[src/rtl/serial_deser.sv]
// LSB-first serial-to-parallel frame capture with a one-word hold handshake.
// Define SERIAL_NEG_EN to negate (two's complement) each frame as it arrives.
module serial_deser #(
  parameter int WIDTH = 8
) (
  input  logic             clk,
  input  logic             reset,
  input  logic             start,
  input  logic             a,
  input  logic             out_ready,
  output logic [WIDTH-1:0] word,
  output logic             word_valid,
  output logic             sign,
  output logic             zero,
  output logic             frame_err,
  output logic             overrun
);

  localparam int CW = $clog2(WIDTH);

  typedef enum logic [1:0] {
    IDLE,
    SHIFT,
    HOLD
  } state_t;

  state_t           state;
  logic [CW-1:0]    count;
  logic [WIDTH-2:0] sreg;
  logic             d;
  logic             last;
  logic             go;

`ifdef SERIAL_NEG_EN
  // Negation flips every bit after the first 1 seen in the frame
  logic seen_one;
  assign d = a ^ seen_one;
`else
  assign d = a;
`endif

  assign last = (count == CW'(WIDTH - 1));
  assign go   = start & ((state == IDLE) | (state == SHIFT) |
                         ((state == HOLD) & out_ready));

  always_ff @(posedge clk) begin
    if (reset) begin
      state      <= IDLE;
      count      <= '0;
      sreg       <= '0;
      word       <= '0;
      word_valid <= 1'b0;
      sign       <= 1'b0;
      zero       <= 1'b1;
      frame_err  <= 1'b0;
      overrun    <= 1'b0;
`ifdef SERIAL_NEG_EN
      seen_one   <= 1'b0;
`endif
    end else begin
      unique case (state)
        IDLE: begin
          if (start) state <= SHIFT;
        end
        SHIFT: begin
          if (start) begin
            frame_err <= 1'b1;
          end else if (last) begin
            state      <= HOLD;
            word       <= {d, sreg};
            sign       <= d;
            zero       <= ~d & ~|sreg;
            word_valid <= 1'b1;
          end
        end
        HOLD: begin
          if (out_ready) begin
            word_valid <= 1'b0;
            state      <= start ? SHIFT : IDLE;
          end else if (start) begin
            overrun <= 1'b1;
          end
        end
        default: state <= IDLE;
      endcase

      // Bit 0 of a frame never sees an earlier 1, so it is always raw a
      if (go) begin
        sreg  <= (WIDTH-1)'(a);
        count <= CW'(1);
`ifdef SERIAL_NEG_EN
        seen_one <= a;
`endif
      end else if (state == SHIFT) begin
        if (last) begin
          count <= '0;
        end else begin
          sreg  <= sreg | ((WIDTH-1)'(d) << count);
          count <= count + CW'(1);
        end
`ifdef SERIAL_NEG_EN
        seen_one <= seen_one | a;
`endif
      end
    end
  end

endmodule

[config.mk]
export PLATFORM = asap7
export DESIGN_NAME = serial_deser
export DESIGN_NICKNAME = d
export VERILOG_FILES = /design/src/rtl/serial_deser.sv
export SDC_FILE = /design/constraint.sdc
export NUM_CORES = 1
export LEC_CHECK = 0
export BUFFER_PORTS_ARGS = -buffer_cell BUFx4_ASAP7_75t_R
export CORE_ASPECT_RATIO = 1.5
export CORE_UTILIZATION = 56
export CORNER = WC
export DETAILED_ROUTE_END_ITERATION = 7
export PLACE_DENSITY = 0.9
export SLEW_MARGIN = 20
export SYNTH_ARGS = -nofsm -noshare
export SYNTH_HDL_FRONTEND = slang
export SYNTH_SLANG_ARGS = --single-unit
[constraint.sdc]
# times in ps, capacitances in fF
create_clock -name clk -period 480 [get_ports clk]
set_input_delay 48 -clock clk [delete_from_list [all_inputs] [get_ports clk]]
set_output_delay 48 -clock clk [all_outputs]
set_load 0.5 [all_outputs]
Word-level counts from Yosys, hierarchy flattened. Index checks and enable logic that the tools add are counted.

Register bits after elaboration: 25. Bits of input ports: 5. Output and inout port bits: 13. Word-level logic and storage cells: 60.

Add/sub/neg operators: 1. Equal/unequal tests: 8. Shifts and indexed selects: 1. Mux-type cells: 16. Bitwise operators: 10. Reduce and logical (&&, ||, !) cells: 13.

Operators by type and width (number): $mux W1 (9); $mux W2 (4); $ne A2 B2 Y1 const B (4); $reduce_and A4 Y1 (2); $or A7 B7 Y7 (1); $reduce_or A7 Y1 (1); $shl A1 B3 Y7 (1); $pmux W2 S3 (1); $reduce_and A2 Y1 (3); $reduce_and A3 Y1 (2); $not A1 Y1 (4); $reduce_bool A2 Y1 (2); $add A3 B1 Y3 const B (1); $and A1 B1 Y1 (3); $eq A3 B3 Y1 const B (1); $mux W3 (1); $eq A2 B1 Y1 const B (1); $eq A2 B2 Y1 const B (1); $logic_not A2 Y1 (1); $ne A2 B1 Y1 const B (1); $or A1 B1 Y1 (2); $pmux W1 S2 (1); $reduce_or A2 Y1 (1); $logic_not A1 Y1 (1).

Longest topological paths before layout. Gate-level depths: netlist (run 1).

Depth after elaboration: 6. Gate-level depth with buffers: 6.

Worst setup path before layout (run 1). OpenSTA, ideal clock, no wires.

Path type: register to register. Start: register count[0]. End: register word[0]. Setup time: 26.8 ps. Data arrival time: 347.5 ps. Data required time: 453.2 ps. Path slack: 105.6 ps. Cell stages (with the launch flop): 7. Path buffers: 2. Path through: DFFHQNx1 > OR3x1 > OR4x1 > BUFx6f > NAND2x1 > OA211x2 > BUFx6f.

Cells in the longest elaborated chain, start to end: 2.

RTL lines: start, declared (line 28) `logic [CW-1:0] count;`; start signal, assigned (line 99) `count <= count + CW'(1);`; $eq A3 B3 Y1 (line 42) `assign last = (count == CW'(WIDTH - 1));`; $reduce_and A3 Y1 (no line); end signal, assigned (line 70) `word <= {d, sreg};`; end, declared (line 11) `output logic [WIDTH-1:0] word,`.

No other way between the ends. A chain may end at the register's enable or synchronous reset.

Worst setup path in the final report (run 1).
Start: register count[1]. End: register word[1].

The elaborated chain is that of the path after synthesis.

==> flow_metrics.tcl, run 1 <==
set metrics [dict create \
    syn_nets 136 \
    crit_path_end "word[1]$_SDFFE_PP0P_" \
    maxCapViolations 0 \
    die_x_um 6.459 \
    r2r-start "count[1]$_SDFFE_PP0P_" \
    syn2layout_area_growth_pct 10.64 \
    async_reset_ff_share_pct 0 \
    hp-class "input pin to register" \
    critPathLaunch "count[1]$_SDFFE_PP0P_" \
    hold_buffers 1 \
    ios 18 \
    multi_input_area_um2 6.678 \
    wl_per_cell_um 1.241 \
    ir_drop_v 0.001618 \
    status "finished, final reports clean" \
    cp_max_fo 20 \
    drtPass1Iterations 3 \
    wl_m3_um 125 \
    worst_slack_ps 74.35 \
    syn_inst 131 \
    synth-main-ff-cell "DFFHQNx1" \
    dp_hpwl_um 185.6 \
    yosys_warnings 1 \
    max_slew_margin_pct 55.25 \
    synth_area_um2 16.71 \
    seqCellArea_um2 6.998 \
    drt_wl_total_um 232 \
    finalCritPeriodShare_pct 84.51 \
    layout_common_cells "26 x INVx1, 24 x DFFHQNx1, 17 x BUFx4" \
    rrSetupSlack_ps 74 \
    worstPathArrival_ps 457 \
    required_ps 531 \
    cts_buffers 3 \
    pre_cts_ws_ps 86.59 \
    post-route-min-period_ps 405.6 \
    grt_first_pass_wirelength_um 393 \
    power_w 0.00007583 \
    startpoint_type "register" \
    die_h_um 8.689 \
    ys_seq_area_share_pct 41.88 \
    r2r_cells 5 \
    worstSetupEndpointType "register" \
    start_util_pct 58.23 \
    post-cts-setup-buffers 0 \
    tritoncts "done" \
    m2_length_um 83 \
    worst_pin_slew_ps 143.2 \
    clkTransAtPathRegs_ps 61 \
    nFillCells 141 \
    final_common_cell "INVx1" \
    rsz0062_at_grt "no" \
    cts.root.buffer_cell "BUFx2" \
    grt_usage_pct 5.198 \
    fin_tns_setup_ps 0 \
    io_buffers 17 \
    overflow 0 \
    cts_buffer_depth 2 \
    reg2reg_to "word[1]$_SDFFE_PP0P_" \
    insertion_delay_ps 72 \
    leakagePower_nw 248.4 \
    ant_nets 0 \
    cts_max_level 1 \
    grt_pass1_vias 969 \
    hold_viol 0 \
    cts_sinks 24 \
    syn_avg_cell_area_um2 0.1275 \
    grt_max_degree 21 \
    routed-wl-m4_um 14 \
    coreArea_um2 28.69 \
    layout-drive-gt1-share_pct 30.94 \
    place.gp.congestion 0.4828 \
    rows 24 \
    yosysUniqueCellTypes 22 \
    drc 0 \
    nNetsFinal 145 \
    die_area_um2 56.12 \
    ys_ff_latch 24 \
    max_freq_mhz 2465 \
    skew_ps 7.023 \
    maxSlewViolCount 0 \
    n_antenna_cell 0 \
    crit_type "register to register" \
    cts_resized 0 \
    vias 1024 \
    viasPerCell 5.476 \
    drt_iter0_markers 31 \
    final-setup-viol-count 0 \
    powerDensity_nw_per_um2 4102 \
]
[cell usage after synthesis, types with 3 or more instances]
master | number | area share [%]
BUFx6f | 10 | 8.7
OA211x2 | 9 | 6.3
INVx1 | 26 | 6.8
BUFx2 | 4 | 1.7
OR4x1 | 3 | 1.8
AO21x1 | 5 | 2.6
OR3x1 | 8 | 4.2
NAND2x1 | 12 | 6.3
AOI21x1 | 7 | 4.9
DFFHQNx1 | 24 | 42
OA21x2 | 6 | 3.7
AND3x1 | 3 | 1.6
NOR2x1 | 3 | 1.6
[area by class of cell]
type	count	area share, %
Tap cell	48	7.571
Inverter	27	6.467
Sequential cell	24	37.85
Timing Repair Buffer	19	10.17
Multi-Input combinational cell	65	36.12
Clock buffer	4	1.814
[state kept, by name, indices dropped and copies added, names as in the netlist]
register / cells
overrun: 1
word: 8
zero: 1
count: 3
frame_err: 1
sreg: 7
word_valid: 1
state: 2
[routing by layer]
layer | up-vias | share of wire (%) | track usage, %
M7 | - | 0 | 0
M6 | 0 | 0 | 0
M5 | 0 | 3.9 | 1.833
M4 | 13 | 6.0 | 1.348
M3 | 52 | 54 | 10.79
M2 | 526 | 36 | 11.17
M1 | 433 | - | -
[cell families (layout without fill, tap and decap cells)]
group	after synthesis	after routing	share of synthesized area, %
simple gates	34	34	18.67
flops	24	24	41.88
compound gates	29	29	19.37
buf+inv	42	50	18.15
xor+xnor	2	2	1.920
[worst min path at each step]
stage,cells past startpoint,start,to
6_report,3,reset,state[1]$_SDFFE_PP0P_
5_1_grt,3,reset,state[1]$_SDFFE_PP0P_
4_1_cts,3,reset,state[1]$_SDFFE_PP0P_
3_5_place_dp,2,reset,state[1]$_SDFFE_PP0P_
3_3_place_gp,2,reset,state[1]$_SDFFE_PP0P_
2_1_floorplan,1,reset,state[1]$_SDFFE_PP0P_
[report_power, final]
part	leakage, nW	total (W)	switching (W)	internal (W)
Combinational	181	0.00000635	0.00000307	0.00000310
Sequential	62.5	0.0000480	0.000000978	0.0000470
Clock	4.71	0.0000214	0.0000134	0.00000800
[critical path: stages (launching register included)]
cell      delay, ps
DFFHQNx1        118
OR3x1            60
OR4x1            59
BUFx2            71
NAND2x1          30
OA211x2          43
[metrics by stage]
stage / util (%) / hold WS, ps / std cells / cell area (µm²)
after CTS: 64.43 / 15.91 / 187 / 18.49
after detailed placement: 63.01 / 83.06 / 182 / 18.08
after global placement: 63.01 / 82.57 / 182 / 18.08
after floorplan: - / 39.32 / 131 / 16.71
after global routing: 64.43 / 11.80 / 187 / 18.49
final: 64.43 / 15.97 / 187 / 18.49
No activity file was read; power rests on OpenSTA's default activity.
==> run 2: changes to the inputs <==
--- a/config.mk
+++ b/config.mk
@@ -7,10 +7,10 @@
 export LEC_CHECK = 0
 export BUFFER_PORTS_ARGS = -buffer_cell BUFx4_ASAP7_75t_R
 export CORE_ASPECT_RATIO = 1.5
-export CORE_UTILIZATION = 56
+export CORE_UTILIZATION = 51
 export CORNER = WC
 export DETAILED_ROUTE_END_ITERATION = 7
-export PLACE_DENSITY = 0.9
+export PLACE_DENSITY = 0.87
 export SLEW_MARGIN = 20
 export SYNTH_ARGS = -nofsm -noshare
 export SYNTH_HDL_FRONTEND = slang
==> constraint.sdc (replaced) <==
# times in ps, capacitances in fF
create_clock -name clk -period 370 [get_ports clk]
set_input_delay 37 -clock clk [delete_from_list [all_inputs] [get_ports clk]]
set_output_delay 37 -clock clk [all_outputs]
set_load 0.5 [all_outputs]
==> flow_metrics.tcl, run 2 (same netlist as run 1, synthesis figures left out) <==
set metrics [dict create \
    status "finished, final reports clean" \
    drtPass1Iterations 2 \
    dp_hpwl_um 193.1 \
    grt_first_pass_wirelength_um 397 \
    grt_util_m4_pct 1.588 \
    insertion_delay_ps 74 \
    seqCellArea_um2 6.998 \
    cp_max_fo 20 \
    m2_length_um 73 \
    start_util_pct 53.30 \
    layout-drive-gt1-share_pct 33.33 \
    holdCritStartpoint "reset" \
    rsz0062_at_grt "no" \
    ios 18 \
    maxCapViolations 0 \
    vias 1045 \
    max_stage_delay_ps 94 \
    crit_buf_inv 1 \
    cts_max_level 1 \
    max_freq_mhz 2929 \
    wl_m3_um 129 \
    critPathLaunch "count[2]$_SDFFE_PP0P_" \
    final-setup-viol-count 0 \
    io_buffers 17 \
    nFillCells 164 \
    use_m3_pct 11.16 \
    tritoncts "done" \
    crit_family "simple AND/OR/NAND/NOR gates" \
    grt_usage_pct 5.148 \
    routed-wl-m4_um 22 \
    place.gp.congestion 0.4822 \
    dpl_cell_area_um2 18.57 \
    die_x_um 6.673 \
    layout_common_cells "26 x INVx1, 24 x DFFHQNx1, 17 x BUFx4" \
    reg_top3 "word: 8 flops, sreg: 7 flops, count: 3 flops" \
    cts_sinks 24 \
    hp-class "input pin to register" \
    syn2layout_area_growth_pct 13.35 \
    multi_input_area_um2 6.678 \
    largest_register "word" \
    nNetsFinal 150 \
    r2r-start "count[2]$_SDFFE_PP0P_" \
    grt_pass1_vias 1010 \
    skew_ps 7.303 \
    power_w 0.00009684 \
    cts_buffers 3 \
    drt_wl_total_um 236 \
    rows 25 \
    finalCritPeriodShare_pct 92.28 \
    worstSetupEndpointType "register" \
    powerDensity_nw_per_um2 5113 \
    die_h_um 9.010 \
    cts.root.buffer_cell "BUFx2" \
    required_ps 424 \
    ant_nets 0 \
    drt_iter0_markers 15 \
    hold_viol 0 \
    ir_drop_v 0.002404 \
    viasPerCell 5.387 \
    top_usage_layer "M3" \
    overflow 0 \
    worstPathArrival_ps 395 \
    wl_per_cell_um 1.216 \
    post-cts-setup-buffers 0 \
    startpoint_type "register" \
    coreArea_um2 31.35 \
    die_area_um2 60.12 \
    n_antenna_cell 0 \
    clkTransAtPathRegs_ps 64 \
    worst_pin_slew_ps 146.0 \
    worstPathCellList "OR3x1 > OR4x1 > BUFx6f > NAND2x1 > OA211x2" \
    whs_ps 4.472 \
    max_slew_margin_pct 54.37 \
    grt_max_degree 21 \
    post-route-min-period_ps 341.4 \
    hold_buffers 1 \
    critical-path-slowest-cell "DFFHQNx1" \
    final_common_cell "INVx1" \
    cts_buffer_depth 2 \
    crit_type "register to register" \
    maxSlewViolCount 0 \
    m2_usage_pct 9.393 \
    largest_reg_flops 8 \
    cts_resized 0 \
    leakagePower_nw 257.0 \
    final_area_um2 18.94 \
    drc 0 \
]
-- run 2: power breakdown --
group          switching, W  leakage, nW  internal, W
combinational    0.00000455          191   0.00000439
sequential      0.000000711         62.5    0.0000610
clock             0.0000184         3.89   0.00000757
-- run 2: final timing paths --
| path | endpoint | slack [ps] | depth (start not counted) |
|---|---|---|---|
| max | word[5]$_SDFFE_PP0P_ | 29 | 5 |
| max reg2reg | word[5]$_SDFFE_PP0P_ | 29 | 5 |
| min | state[1]$_SDFFE_PP0P_ | 4 | 3 |
| min reg2reg | sreg[1]$_SDFFE_PP0P_ | 82 | 1 |
-- run 2: final cells by class --
class | count | share of cell area, %
Tap cell | 50 | 7.698
Clock buffer | 3 | 1.155
Sequential cell | 24 | 36.95
Multi-Input combinational cell | 65 | 35.26
Clock inverter | 1 | 0.3849
Timing Repair Buffer | 24 | 12.24
Inverter | 27 | 6.313
-- run 2: through the flow --
step	setup slack (ps)	cells	TNS (ps)	utilization, %
finish	28.55	194	0	60.42
global route	21.41	194	0	60.42
CTS	32.24	194	0	60.42
detailed placement	43.40	189	0	59.26
global placement	47.94	189	0	59.26
floorplan	-3.251	131	-26.00	-
-- run 2: metal layers --
metal | vias to the layer above | part of all wire [%]
M4 | 16 | 9.3
M6 | 0 | 0
M1 | 443 | -
M2 | 531 | 31
M3 | 55 | 55
M7 | - | 0
M5 | 0 | 4.7
-- run 2: worst min-delay path, stage by stage --
cell and delay, ps:
BUFx2 19, BUFx4 37, AOI21x1 15
==> run 3: changes to the inputs <==
--- a/config.mk
+++ b/config.mk
@@ -7,10 +7,11 @@
 export LEC_CHECK = 0
 export BUFFER_PORTS_ARGS = -buffer_cell BUFx4_ASAP7_75t_R
 export CORE_ASPECT_RATIO = 1.5
-export CORE_UTILIZATION = 51
+export CORE_UTILIZATION = 50
 export CORNER = WC
 export DETAILED_ROUTE_END_ITERATION = 7
-export PLACE_DENSITY = 0.87
+export GPL_TIMING_DRIVEN = 0
+export PLACE_DENSITY = 0.86
 export SLEW_MARGIN = 20
 export SYNTH_ARGS = -nofsm -noshare
 export SYNTH_HDL_FRONTEND = slang
==> constraint.sdc (replaced) <==
# times in ps, capacitances in fF
create_clock -name clk -period 370 [get_ports clk]
set_input_delay 37 -clock clk [delete_from_list [all_inputs] [get_ports clk]]
set_output_delay 37 -clock clk [all_outputs]
set_load 2 [all_outputs]
==> flow_metrics.tcl, run 3 (same netlist as run 1, synthesis figures left out) <==
set metrics [dict create \
    max_freq_mhz 2723 \
    power_w 0.00009993 \
    drt_iter0_markers 29 \
    fin_cells 209 \
    r2r-start "count[2]$_SDFFE_PP0P_" \
    max_slew_margin_pct 77.00 \
    cts_max_level 1 \
    grt_max_degree 14 \
    cts_buffer_depth 2 \
    reg_top3 "word: 8 flops, sreg: 7 flops, count: 3 flops" \
    leakagePower_nw 324.4 \
    largest_register "word" \
    post-route-min-period_ps 367.3 \
    ir_drop_v 0.001938 \
    coreArea_um2 31.35 \
    worst_pin_slew_ps 73.59 \
    max_stage_delay_ps 94 \
    syn2layout_area_growth_pct 24.17 \
    drc 0 \
    grt_first_pass_wirelength_um 429 \
    fin_tns_setup_ps 0 \
    layout-drive-gt1-share_pct 39.62 \
    viasPerCell 5.335 \
    status "finished, final reports clean" \
    cts_buffers 3 \
    dp.cells 198 \
    worstSetupEndpointType "register" \
    critPathLaunch "count[2]$_SDFFE_PP0P_" \
    rsz0062_at_grt "yes" \
    crit_top_cell "BUFx6f" \
    final-setup-viol-count 0 \
    final_common_cell "INVx1" \
    ios 18 \
    grt_pass1_vias 1056 \
    cts_resized 0 \
    drt_wl_total_um 254 \
    clkTransAtPathRegs_ps 62 \
    maxSlewViolCount 0 \
    die_x_um 6.719 \
    whs_ps 5.631 \
    die_area_um2 61.00 \
    nNetsFinal 165 \
    critical-path-slowest-cell "DFFHQNx1" \
    crit_buf_inv 2 \
    worstPathArrival_ps 423 \
    insertion_delay_ps 73 \
    rows 25 \
    tritoncts "done" \
    n_antenna_cell 0 \
    worstPathCellList "OR3x1 > OR4x1 > BUFx6f > NAND2x1 > OA211x2 > BUFx6f" \
    maxCapViolations 0 \
    hold_viol 0 \
    die_h_um 9.079 \
    holdCritStartpoint "reset" \
    wl_per_cell_um 1.215 \
    ant_nets 0 \
    hp-class "input pin to register" \
    startpoint_type "register" \
    cts_sinks 24 \
    vias 1115 \
    powerDensity_nw_per_um2 4816 \
    overflow 0 \
    io_buffers 17 \
    cp_max_fo 10 \
    finalCritPeriodShare_pct 99.27 \
    skew_ps 7.467 \
    cts.root.buffer_cell "BUFx2" \
    required_ps 425 \
    place.gp.congestion 0.4851 \
    dp_hpwl_um 197.5 \
    largest_reg_flops 8 \
    start_util_pct 53.30 \
    drtPass1Iterations 2 \
    crit_type "register to register" \
    crit_family "simple AND/OR/NAND/NOR gates" \
    grt_usage_pct 5.524 \
    layout_common_cells "26 x INVx1, 24 x DFFHQNx1, 17 x BUFx4" \
]
run 3: cell count changes in the layout (fill, tap and decap cells not counted):
cell | before | now
BUFx4f | 0 | 1
BUFx6f | 1 | 10
BUFx2 | 9 | 14
BUFx3 | 0 | 1
INVx3 | 1 | 0
run 3: timing repair:
item                       CTS  global route
setup buffers                4             2
hold buffers                 1             0
pin swaps                    0             1
setup endpoints to repair    8             7
hold endpoints to repair     3             0
run 3: through the flow:
step | instance area (µm²) | util [%] | setup WS, ps
after floorplan | 16.71 | - | -3.251
after global placement | 19.90 | 63.49 | -16.92
after detailed placement | 19.90 | 63.49 | -18.97
final | 20.75 | 66.19 | 2.693
after CTS | 20.60 | 65.72 | 6.840
after global routing | 20.75 | 66.19 | -2.611
run 3: worst register-to-register path: cells and delay by family, from the launching register on:
family / cells / stage delay, ps
flip-flops: 1 / 94
AND/OR/NAND/NOR: 3 / 145
buffers and inverters: 2 / 67
AO/OA/AOI/OAI: 1 / 44
run 3: worst paths after layout:
| path | endpoint | slack (ps) | depth (start not counted) |
|---|---|---|---|
| setup / recovery | word[3]$_SDFFE_PP0P_ | 3 | 6 |
| hold / removal | state[1]$_SDFFE_PP0P_ | 6 | 3 |
| setup reg to reg | word[3]$_SDFFE_PP0P_ | 3 | 6 |
| hold reg to reg | sreg[1]$_SDFFE_PP0P_ | 84 | 1 |
run 3: layout make-up:
cell class	instances	area, µm²
Fill cell	176	10.60
Sequential cell	24	6.998
Multi-Input combinational cell	65	6.678
Timing Repair Buffer	24	2.245
Buffer	15	1.837
Tap cell	50	1.458
Inverter	27	1.196
Clock buffer	4	0.3353
run 3: power by group:
group | internal (W) | switching [W]
registers | 0.0000610 | 0.000000398
clock network | 0.0000104 | 0.0000176
logic | 0.00000498 | 0.00000523
total | 0.0000763 | 0.0000233
run 3: per-layer routing:
metal  global-route usage, %  vias up  part of all wire, %  routed length (µm)
M5                     2.776        0                  4.7                  12
M1                         -      473                    -                   -
M4                     1.649       14                  7.1                  18
M2                     10.67      580                   35                  88
M6                         0        0                    0                   0
M7                         0        -                    0                   0
M3                     11.63       48                   53                 134
